### src/rtl/hex_rec_pkg.sv
// Shared constants for the Intel-HEX record decoder: parser states, record
// types, error codes and the ASCII characters the framer reacts to.
package hex_rec_pkg;

   localparam logic [2:0] ST_IDLE  = 3'd0;
   localparam logic [2:0] ST_LEN   = 3'd1;
   localparam logic [2:0] ST_ADDR  = 3'd2;
   localparam logic [2:0] ST_TYPE  = 3'd3;
   localparam logic [2:0] ST_DATA  = 3'd4;
   localparam logic [2:0] ST_CSUM  = 3'd5;
   localparam logic [2:0] ST_CHECK = 3'd6;

   localparam logic [7:0] REC_DATA = 8'h00;
   localparam logic [7:0] REC_EOF  = 8'h01;
   localparam logic [7:0] REC_ESA  = 8'h02;
   localparam logic [7:0] REC_ELA  = 8'h04;

   localparam logic [2:0] ERR_NONE = 3'd0;
   localparam logic [2:0] ERR_CHAR = 3'd1;
   localparam logic [2:0] ERR_HEX  = 3'd2;
   localparam logic [2:0] ERR_CSUM = 3'd3;
   localparam logic [2:0] ERR_TYPE = 3'd4;
   localparam logic [2:0] ERR_LEN  = 3'd5;

   localparam logic [7:0] ASC_COLON = 8'h3A;
   localparam logic [7:0] ASC_CR    = 8'h0D;
   localparam logic [7:0] ASC_LF    = 8'h0A;
   localparam logic [7:0] ASC_SP    = 8'h20;

endpackage

### src/rtl/hex_nibble_dec.sv
// ASCII hex digit (0-9, A-F, a-f) to 4-bit value with a valid flag.
module hex_nibble_dec (
   input  logic [7:0] ch,
   output logic [3:0] nib,
   output logic       vld
);

   always_comb begin
      nib = 4'd0;
      vld = 1'b0;
      if (ch >= 8'h30 && ch <= 8'h39) begin
         nib = ch[3:0];
         vld = 1'b1;
      end else if ((ch >= 8'h41 && ch <= 8'h46) || (ch >= 8'h61 && ch <= 8'h66)) begin
         // 'A'/'a' have low nibble 1, so +9 lands on 10
         nib = ch[3:0] + 4'd9;
         vld = 1'b1;
      end
   end

endmodule

### src/rtl/hex_rec_decoder.sv
// Intel-HEX record decoder: ASCII character stream in, packed little-endian
// memory write cycles out, with checksum, typed sticky errors and EOF flag.
module hex_rec_decoder
   import hex_rec_pkg::*;
#(
   parameter int ADDR_W     = 32,
   parameter int DATA_BYTES = 1,
   parameter int EXT_EN     = 1
) (
   input  logic                    CLK,
   input  logic                    CLR,
   input  logic                    EN,
   input  logic [7:0]              DI,
   output logic [ADDR_W-1:0]       AB,
   output logic [8*DATA_BYTES-1:0] DB,
   output logic [DATA_BYTES-1:0]   BE,
   output logic                    WE,
   output logic                    ERR,
   output logic [2:0]              ERR_CODE,
   output logic                    DONE
);

   localparam int LW = (DATA_BYTES > 1) ? $clog2(DATA_BYTES) : 1;

   logic [2:0]              state;
   logic                    ph;
   logic [3:0]              hi;
   logic [7:0]              len, rtype, bcnt, sum;
   logic [15:0]             offset, ext;
   logic [31:0]             base;
   logic [8*DATA_BYTES-1:0] wbuf, nbuf;
   logic [DATA_BYTES-1:0]   wbe, nbe;

   logic [3:0]        nib;
   logic              nib_vld;
   logic [7:0]        byte_v;
   logic [15:0]       off_i;
   logic [31:0]       addr_full;
   logic [ADDR_W-1:0] addr;
   logic [LW-1:0]     lane;
   logic              last_byte, flush;
   logic              idle_like, ws, eof_now, chk_base, take, err_set;
   logic [2:0]        chk_code, chr_code, err_val;

   hex_nibble_dec u_nib (
      .ch  (DI),
      .nib (nib),
      .vld (nib_vld)
   );

   always_comb begin
      byte_v    = {hi, nib};
      off_i     = offset + {8'd0, bcnt};
      addr_full = base + {16'd0, off_i};
      addr      = addr_full[ADDR_W-1:0];
      lane      = (DATA_BYTES == 1) ? '0 : LW'(addr);
      last_byte = (bcnt == len - 8'd1);
      flush     = (int'(lane) == DATA_BYTES - 1) || last_byte;
      nbuf      = wbuf;
      nbe       = wbe;
      for (int k = 0; k < DATA_BYTES; k++) begin
         if (int'(lane) == k) begin
            nbuf[8*k +: 8] = byte_v;
            nbe[k]         = 1'b1;
         end
      end
   end

   // Record verdict, only meaningful while sitting in CHECK
   always_comb begin
      chk_code = ERR_NONE;
      eof_now  = 1'b0;
      chk_base = 1'b0;
      if (sum != 8'd0) begin
         chk_code = ERR_CSUM;
      end else begin
         case (rtype)
            REC_DATA: ;
            REC_EOF: begin
               if (len != 8'd0) chk_code = ERR_LEN;
               else             eof_now  = (state == ST_CHECK);
            end
            REC_ESA, REC_ELA: begin
               if (EXT_EN == 0)        chk_code = ERR_TYPE;
               else if (len != 8'd2)   chk_code = ERR_LEN;
               else                    chk_base = 1'b1;
            end
            default: chk_code = ERR_TYPE;
         endcase
      end
      if (state != ST_CHECK) chk_code = ERR_NONE;
   end

   // CHECK also accepts a character, so a ':' arriving back-to-back is not lost
   always_comb begin
      idle_like = (state == ST_IDLE) || (state == ST_CHECK);
      ws        = (DI == ASC_CR) || (DI == ASC_LF) || (DI == ASC_SP);
      take      = EN && !DONE && !eof_now;
      chr_code  = ERR_NONE;
      if (take) begin
         if (idle_like) begin
            if (DI != ASC_COLON && !ws) chr_code = ERR_CHAR;
         end else if (!nib_vld) begin
            chr_code = ERR_HEX;
         end
      end
      err_set = (chk_code != ERR_NONE) || (chr_code != ERR_NONE);
      err_val = (chk_code != ERR_NONE) ? chk_code : chr_code;
   end

   always_ff @(posedge CLK) begin
      if (CLR) begin
         state    <= ST_IDLE;
         ph       <= 1'b0;
         sum      <= 8'd0;
         base     <= 32'd0;
         wbuf     <= '0;
         wbe      <= '0;
         AB       <= '0;
         DB       <= '0;
         BE       <= '0;
         WE       <= 1'b1;
         ERR      <= 1'b0;
         ERR_CODE <= ERR_NONE;
         DONE     <= 1'b0;
      end else begin
         WE <= 1'b1;
         if (err_set) begin
            ERR <= 1'b1;
            if (!ERR) ERR_CODE <= err_val;
         end
         if (state == ST_CHECK) begin
            state <= ST_IDLE;
            if (eof_now) DONE <= 1'b1;
            if (chk_base) base <= (rtype == REC_ESA) ? {12'd0, ext, 4'd0} : {ext, 16'd0};
         end
         if (take) begin
            if (idle_like) begin
               if (DI == ASC_COLON) begin
                  state <= ST_LEN;
                  sum   <= 8'd0;
                  ph    <= 1'b0;
               end
            end else if (!nib_vld) begin
               state <= ST_IDLE;
               wbuf  <= '0;
               wbe   <= '0;
            end else if (!ph) begin
               hi <= nib;
               ph <= 1'b1;
            end else begin
               ph  <= 1'b0;
               sum <= sum + byte_v;
               case (state)
                  ST_LEN: begin
                     len   <= byte_v;
                     bcnt  <= 8'd0;
                     state <= ST_ADDR;
                  end
                  ST_ADDR: begin
                     if (bcnt == 8'd0) begin
                        offset[15:8] <= byte_v;
                        bcnt         <= 8'd1;
                     end else begin
                        offset[7:0] <= byte_v;
                        state       <= ST_TYPE;
                     end
                  end
                  ST_TYPE: begin
                     rtype <= byte_v;
                     bcnt  <= 8'd0;
                     state <= (len == 8'd0) ? ST_CSUM : ST_DATA;
                  end
                  ST_DATA: begin
                     if (rtype == REC_DATA) begin
                        if (flush) begin
                           WE   <= 1'b0;
                           AB   <= addr & ~ADDR_W'(DATA_BYTES - 1);
                           DB   <= nbuf;
                           BE   <= nbe;
                           wbuf <= '0;
                           wbe  <= '0;
                        end else begin
                           wbuf <= nbuf;
                           wbe  <= nbe;
                        end
                     end
                     if (bcnt == 8'd0)      ext[15:8] <= byte_v;
                     else if (bcnt == 8'd1) ext[7:0]  <= byte_v;
                     bcnt <= bcnt + 8'd1;
                     if (last_byte) state <= ST_CSUM;
                  end
                  ST_CSUM: state <= ST_CHECK;
                  default: state <= ST_IDLE;
               endcase
            end
         end
      end
   end

endmodule

### config.mk
export PLATFORM = asap7
export DESIGN_NAME = hex_rec_decoder
export DESIGN_NICKNAME = d
export VERILOG_FILES = /design/src/rtl/hex_rec_pkg.sv /design/src/rtl/hex_nibble_dec.sv /design/src/rtl/hex_rec_decoder.sv
export SDC_FILE = /design/constraint.sdc
export NUM_CORES = 1
export LEC_CHECK = 0
export ABC_AREA = 1
export BUFFER_PORTS_ARGS = -buffer_cell BUFx2_ASAP7_75t_R
export CAP_MARGIN = 20
export CORE_MARGIN = 2
export CORE_UTILIZATION = 50
export CORNER = TC
export CTS_CLUSTER_DIAMETER = 30
export CTS_CLUSTER_SIZE = 12
export DETAILED_ROUTE_END_ITERATION = 10
export GPL_TIMING_DRIVEN = 0
export PLACE_DENSITY = 0.72
export SYNTH_ARGS = -nofsm -noshare
export SYNTH_HDL_FRONTEND = slang
export SYNTH_SLANG_ARGS = --single-unit
### constraint.sdc
# times in ps, capacitances in fF
create_clock -name CLK -period 450 [get_ports CLK]
set_input_delay 22.5 -clock CLK [delete_from_list [all_inputs] [get_ports CLK]]
set_output_delay 22.5 -clock CLK [all_outputs]
set_load 2 [all_outputs]
==> impl_metrics.tcl, run 1 <==
set metrics [dict create \
    rsz0062_at_grt "yes" \
    finalWorstSetupSlack_ps -18.5 \
    r2r-end "AB[22]$_SDFFE_PP0P_" \
    cp_max_fo 5 \
    core_area_um2 275 \
    cpPeakStageDelay_ps 63 \
    netlist_area_um2 140 \
    p_int_uw 663 \
    cp_num_cells 17 \
    io_pins 58 \
    drc_errors 0 \
    ys_warn_count 1 \
    synthToLayoutAreaGrowth_pct 14.7 \
    synthesis.nets 1235 \
    hpwl_um 2340 \
    cts_buffers 17 \
    regToRegSetupSlack_ps -18 \
    antenna_cells 0 \
    cpMostUsedCell "AOI21x1" \
    min_from "EN" \
    fmax_mhz 2130 \
    irDropWorstVdd_mv 2.48 \
    nFillCells 1448 \
    fin_hold_ws_ps 7.58 \
    final_max_slew_viol_count 0 \
    start_kind "register" \
    post-synth-top-area-fraction_pct 30.6 \
    wl_per_cell_um 2.04 \
    gp_congestion 0.589 \
    clk_latency_ps 87 \
    m4_wirelength_um 285 \
    m3_usage_pct 18.1 \
    post-route-util_pct 58.5 \
    syn_inst 1219 \
    violations "negative setup slack" \
    fin_crit_sh_pct 104 \
    drv_cap 0 \
    grt_usage_pct 8.55 \
    grtUsagem4_pct 2.16 \
    synth_common_cells "224 x INVx1, 147 x DFFHQNx1, 138 x AO21x1, 138 x NOR2x1, 89 x AOI21x1" \
    postSynthAreaPerCell_um2 0.115 \
    cp_num_buf_inv 4 \
    drive_gt1_share_pct 29.5 \
    p_leak_uw 0.173 \
    regToRegStartpoint "bcnt[0]$_DFFE_PP_" \
    die_h_um 20.7 \
    grt_pass1_wl_um 4770 \
    cts-root-buf "BUFx4" \
    power.switching_uw 179 \
    cp_top_family "compound AO/OA/AOI/OAI gates" \
    min_to "state[1]$_SDFF_PP0_" \
    cts.sinks 147 \
    clkTransAtPathRegs_ps 15 \
    powerDensity_nw_per_um2 5240 \
    wl_m2_um 1150 \
    cts_tree "done" \
    critical_path_class "register to register" \
    clkPwrFrac_pct 51.1 \
    min_path_cells 5 \
    worstSetupEndpointType "register" \
    status "finished with violations" \
    synth_cell_types 35 \
    synth_async_sr_flop_share_pct 0 \
    routed_via_density 6.96 \
    portBuffers 57 \
    slowest_stage "DFFHQNx1" \
    synth_top_area_cell "DFFHQNx1" \
    grt_overflow 0 \
    period_needed_ps 468 \
    power_uw 842 \
    dieArea_um2 430 \
    synth-seq-area-share_pct 30.6 \
    finalHoldViolations 0 \
    synth_ff_type "DFFHQNx1" \
    ff2ff_path_depth 17 \
    path_cells "NOR2x2, FAx1, INVx1, NAND2x1, OAI21x1, AOI21x1, BUFx3, XOR2x1, XOR2x2, NOR2x2, AOI21x1, BUFx3, BUFx6f, OAI21x1, AOI21x1, OR2x2, AOI21x1" \
    drtAntennaViolNets 0 \
    clock_skew_ps 6.45 \
    top_usage_layer "M2" \
    num_rows 61 \
    slew_headroom_pct 71.8 \
    firstDrtPassIters 3 \
    tightest_slew_ps 90.1 \
    initial_core_util_pct 51.0 \
    synth.most_common_cell "INVx1" \
    synth_area_leaders "DFFHQNx1 31%, AO21x1 8.6%, NOR2x1 8.6%" \
    p_sw_share_pct 21.2 \
    die_x_um 20.7 \
    worstPathArrival_ps 539 \
    dr_total_vias 10400 \
    grt_pass1_vias 9432 \
    grt_max_degree 17 \
    ys_seq_elements 147 \
    cts_max_level 4 \
    m3_length_um 1570 \
    setup_viol 20 \
    p_seq_share_pct 46.1 \
    dr.first_iter.drc_count 201 \
    pre_cts_slack_ps -106 \
    totalWireLength_um 3050 \
    share_comb_of_total_power_pct 2.8 \
    nets 1372 \
    worst-endpoint-required_ps 521 \
    finalSetupTns_ps -197 \
    grt.m2_usage_pct 19.4 \
    cts_buffer_depth 2 \
    worstHoldPathType "input port to register" \
]
-- what timing repair did --
item | CTS | global route
hold endpoints to repair | 2 | 0
hold buffers | 2 | 0
pin swaps | 47 | 42
resized for setup | 20 | 15
setup buffers | 44 | 20
endpoints found under the setup margin | 67 | 47
cloned | 0 | 1
-- state kept, by name (all words and copies together), names as in the netlist, 16 cells and up --
register and count:
AB 32, base 28, ext 16, offset 16
-- how the worst max path moves through the flow --
stage	from	endpoint	slack, ps
floorplan	bcnt[0]$_DFFE_PP_	AB[16]$_SDFFE_PP0P_	-43
global placement	DI[5]	sum[7]$_SDFFE_PP0P_	-105
detailed placement	DI[5]	sum[7]$_SDFFE_PP0P_	-106
CTS	bcnt[0]$_DFFE_PP_	AB[20]$_SDFFE_PP0P_	-17
global route	bcnt[0]$_DFFE_PP_	AB[22]$_SDFFE_PP0P_	-33
finish	bcnt[0]$_DFFE_PP_	AB[22]$_SDFFE_PP0P_	-18
-- cell families after synthesis --
| logic type | count (synthesis) | synth area share (%) |
|---|---|---|
| compound gates | 381 | 28.7 |
| simple gates | 358 | 24.3 |
| buf+inv | 280 | 10.1 |
| flops | 147 | 30.6 |
| xor+xnor | 48 | 5.54 |
| fa+ha+maj | 5 | 0.728 |
-- metal layers --
layer  vias to the layer above  part of all wire (%)
M1                        4207                     -
M2                        5608                    38
M3                         498                    51
M4                          55                   9.4
M5                           0                   1.3
M6                           0                     0
M7                           -                     0
-- cell usage in the layout, fill, tap and decap left out, types with 3 or more instances in the layout --
cell type,count
OR4x1,4
INVx1,210
BUFx4f,5
INVx5,3
BUFx3,63
FAx1,5
XOR2x2,35
XNOR2x2,9
AND2x2,37
AOI211x1,3
NAND2x1,72
OR2x2,4
AO32x1,8
BUFx24,4
INVx3,7
NOR2x1,131
BUFx2,94
XOR2x1,4
NAND2x2,14
BUFx10,17
BUFx6f,7
AOI21x1,89
INVx2,17
OAI21x1,72
OR3x1,10
AND5x1,7
AND4x1,14
AO21x1,137
NAND3x1,16
DFFHQNx1,146
OA211x2,35
AND3x1,30
NOR3x1,3
NOR2x2,12
OA21x2,33
-- worst register-to-register path: stages, from the launching register on --
cell      delay (ps)
DFFHQNx1          63
NOR2x2            21
FAx1              33
INVx1             22
NAND2x1           20
OAI21x1           17
AOI21x1           33
BUFx3             31
XOR2x1            24
XOR2x2            36
NOR2x2            15
AOI21x1           17
BUFx3             26
BUFx6f            19
OAI21x1           17
AOI21x1           21
OR2x2             29
AOI21x1           11
-- final cells by class --
cell class	instances	area [um2]	area share [%]
inverters	230	10.4	6.49
clock inverters	7	0.612	0.381
repair inverters	1	0.0583	0.0363
repair buffers	121	9.90	6.16
plain buffers	46	3.88	2.41
well taps	122	3.56	2.21
multi-input cells	792	83.9	52.2
clock buffers	24	5.51	3.43
flip-flops and latches	147	42.9	26.7
-- power by group through the flow --
stage	logic [uW]	registers, uW	clock network (uW)
after detailed placement	22.0	401	0
after global routing	24.7	388	445
after CTS	22.7	389	433
final	23.5	389	430
after floorplan	15.2	401	0
after global placement	21.9	401	0
-- per-stage QoR --
step / instances / instance area, um2
after global placement: 1398 / 148
after global routing: 1490 / 161
final: 1490 / 161
after CTS: 1474 / 159
after detailed placement: 1398 / 148
after floorplan: 1219 / 140
No activity file was read; power rests on OpenSTA's default activity.
==> run 2, diff against run 1 <==
BUFFER_PORTS_ARGS = not set   (was -buffer_cell BUFx2_ASAP7_75t_R)
DONT_BUFFER_PORTS = 1   (was not set)
PLACE_DENSITY = 0.7   (was 0.72)
SKIP_LAST_GASP = 1   (was not set)
==> impl_metrics.tcl, run 2 (synthesis results as in run 1) <==
set metrics [dict create \
    setup_viol 19 \
    totalWireLength_um 2990 \
    worstPathArrival_ps 541 \
    io_pins 58 \
    final_cell_mix "214 x INVx1, 144 x DFFHQNx1, 137 x AO21x1" \
    cts_max_level 4 \
    hpwl_um 2340 \
    clock_skew_ps 7.30 \
    top_regs "AB (32), base (28)" \
    largest_reg_flops 32 \
    cts_tree "done" \
    grt_usage_pct 8.42 \
    synthToLayoutAreaGrowth_pct 11.5 \
    drtAntennaViolNets 0 \
    grt_max_degree 17 \
    slew_headroom_pct 72.7 \
    cts_buffers 17 \
    final_max_slew_viol_count 0 \
    grt_overflow 0 \
    cts_buffer_depth 2 \
    gp_congestion 0.588 \
    fmax_mhz 2130 \
    regToRegSetupSlack_ps -20 \
    drc_errors 0 \
    start_kind "register" \
    ff2ff_path_depth 17 \
    clk_latency_ps 87 \
    die_h_um 20.7 \
    portBuffers 0 \
    initial_core_util_pct 51.0 \
    regToRegStartpoint "offset[0]$_DFFE_PP_" \
    critical_path_class "register to register" \
    fin_area_um2 156 \
    dr.first_iter.drc_count 243 \
    finalHoldViolations 0 \
    endpoint "AB[16]$_SDFFE_PP0P_" \
    period_needed_ps 470 \
    antenna_cells 0 \
    fin_hold_ws_ps 12.5 \
    cp_max_fo 3 \
    firstDrtPassIters 4 \
    drive_gt1_share_pct 25.9 \
    m3_length_um 1510 \
    status "finished with violations" \
    tightest_slew_ps 87.5 \
    violations "negative setup slack" \
    dr_total_vias 10000 \
    numPlacedInstances 1341 \
    clkTransAtPathRegs_ps 19 \
    wl_m2_um 1170 \
    m4_wirelength_um 265 \
    cts.sinks 147 \
    p_leak_uw 0.164 \
    powerDensity_nw_per_um2 5160 \
    dieArea_um2 430 \
    num_rows 61 \
    irDropWorstVdd_mv 2.97 \
    core_area_um2 275 \
    r2r-end "AB[16]$_SDFFE_PP0P_" \
    top_layer "M6" \
    fin_cells 1432 \
    drv_cap 0 \
    layout_commonest_cell "INVx1" \
    routed_via_density 7.02 \
    finalWorstSetupSlack_ps -20.3 \
    wl_per_cell_um 2.09 \
    cp-startpoint "offset[0]$_DFFE_PP_" \
    grt_pass1_wl_um 4690 \
    die_x_um 20.7 \
    grt_pass1_vias 9113 \
    nFillCells 1495 \
    worstSetupEndpointType "register" \
    largest_register "AB" \
    nets 1313 \
    cts-root-buf "BUFx4" \
    rsz0062_at_grt "yes" \
    fin_crit_sh_pct 105 \
    worst-endpoint-required_ps 521 \
    worstHoldPathType "input port to register" \
    place_area_um2 144 \
]
[run 2: cell types whose count changed in the layout (fill, tap and decap cells not counted), sizes merged]
cell	change
CKINVDC	+3
INV	-1
BUF	-60
[run 2: layout make-up]
type / instances / area (um2) / share of cell area [%]
well taps: 122 / 3.56 / 2.28
inverters: 230 / 10.4 / 6.62
clock buffers: 22 / 4.59 / 2.94
plain buffers: 47 / 3.99 / 2.56
flip-flops and latches: 147 / 42.9 / 27.5
clock inverters: 10 / 1.63 / 1.05
repair buffers: 62 / 5.54 / 3.55
multi-input cells: 792 / 83.7 / 53.6
[run 2: stage by stage]
step | util [%] | setup slack (ps) | TNS, ps | total power (uW)
floorplan | - | -43.0 | -366 | 417
global placement | 52.4 | -83.8 | -1760 | 420
detailed placement | 52.4 | -87.6 | -1977 | 420
CTS | 56.5 | -19.4 | -187 | 807
global route | 56.9 | -38.6 | -589 | 821
finish | 56.9 | -20.3 | -192 | 806
[run 2: worst min path at each step]
stage	startpoint	to	slack, ps	depth (start not counted)
3_3_place_gp	CLR	state[1]$_SDFF_PP0_	48	2
6_report	DI[3]	rtype[3]$_DFFE_PP_	12	3
5_1_grt	DI[3]	rtype[3]$_DFFE_PP_	8	3
3_5_place_dp	CLR	state[1]$_SDFF_PP0_	48	2
2_1_floorplan	CLR	state[1]$_SDFF_PP0_	44	2
4_1_cts	CLR	ext[10]$_DFFE_PP_	0.7	4
[run 2: where the power goes]
group	total (uW)	switching, uW	internal, uW
Sequential	388	0.599	387
Clock	397	171	226
Combinational	20.5	13.2	7.12
[run 2: critical path: stages, from the launching register on]
cell and delay [ps]:
DFFHQNx1 64, NOR2x2 23, FAx1 32, INVx1 21, NAND2x1 20, OAI21x1 17, XOR2x2 42, NOR2x2 15
FAx1 25, INVx1 20, NAND3x1 20, OAI21x1 17, AOI21x1 23, OAI21x1 27, NAND2x2 29, NAND2x2 15
XOR2x1 28, AOI21x1 13
[run 2: routing by layer]
metal | global-route usage [%] | up-vias
M5 | 1.57 | 2
M4 | 2.30 | 50
M6 | 0 | 0
M2 | 19.3 | 5485
M7 | 0 | -
M1 | - | 4091
M3 | 17.6 | 420
[run 2: repair_timing]
item	CTS	global route
cloned	0	0
hold buffers	11	1
setup buffers	38	12
setup endpoints to repair	67	53
resized for setup	14	8
pin swaps	51	42
hold endpoints to repair	27	1
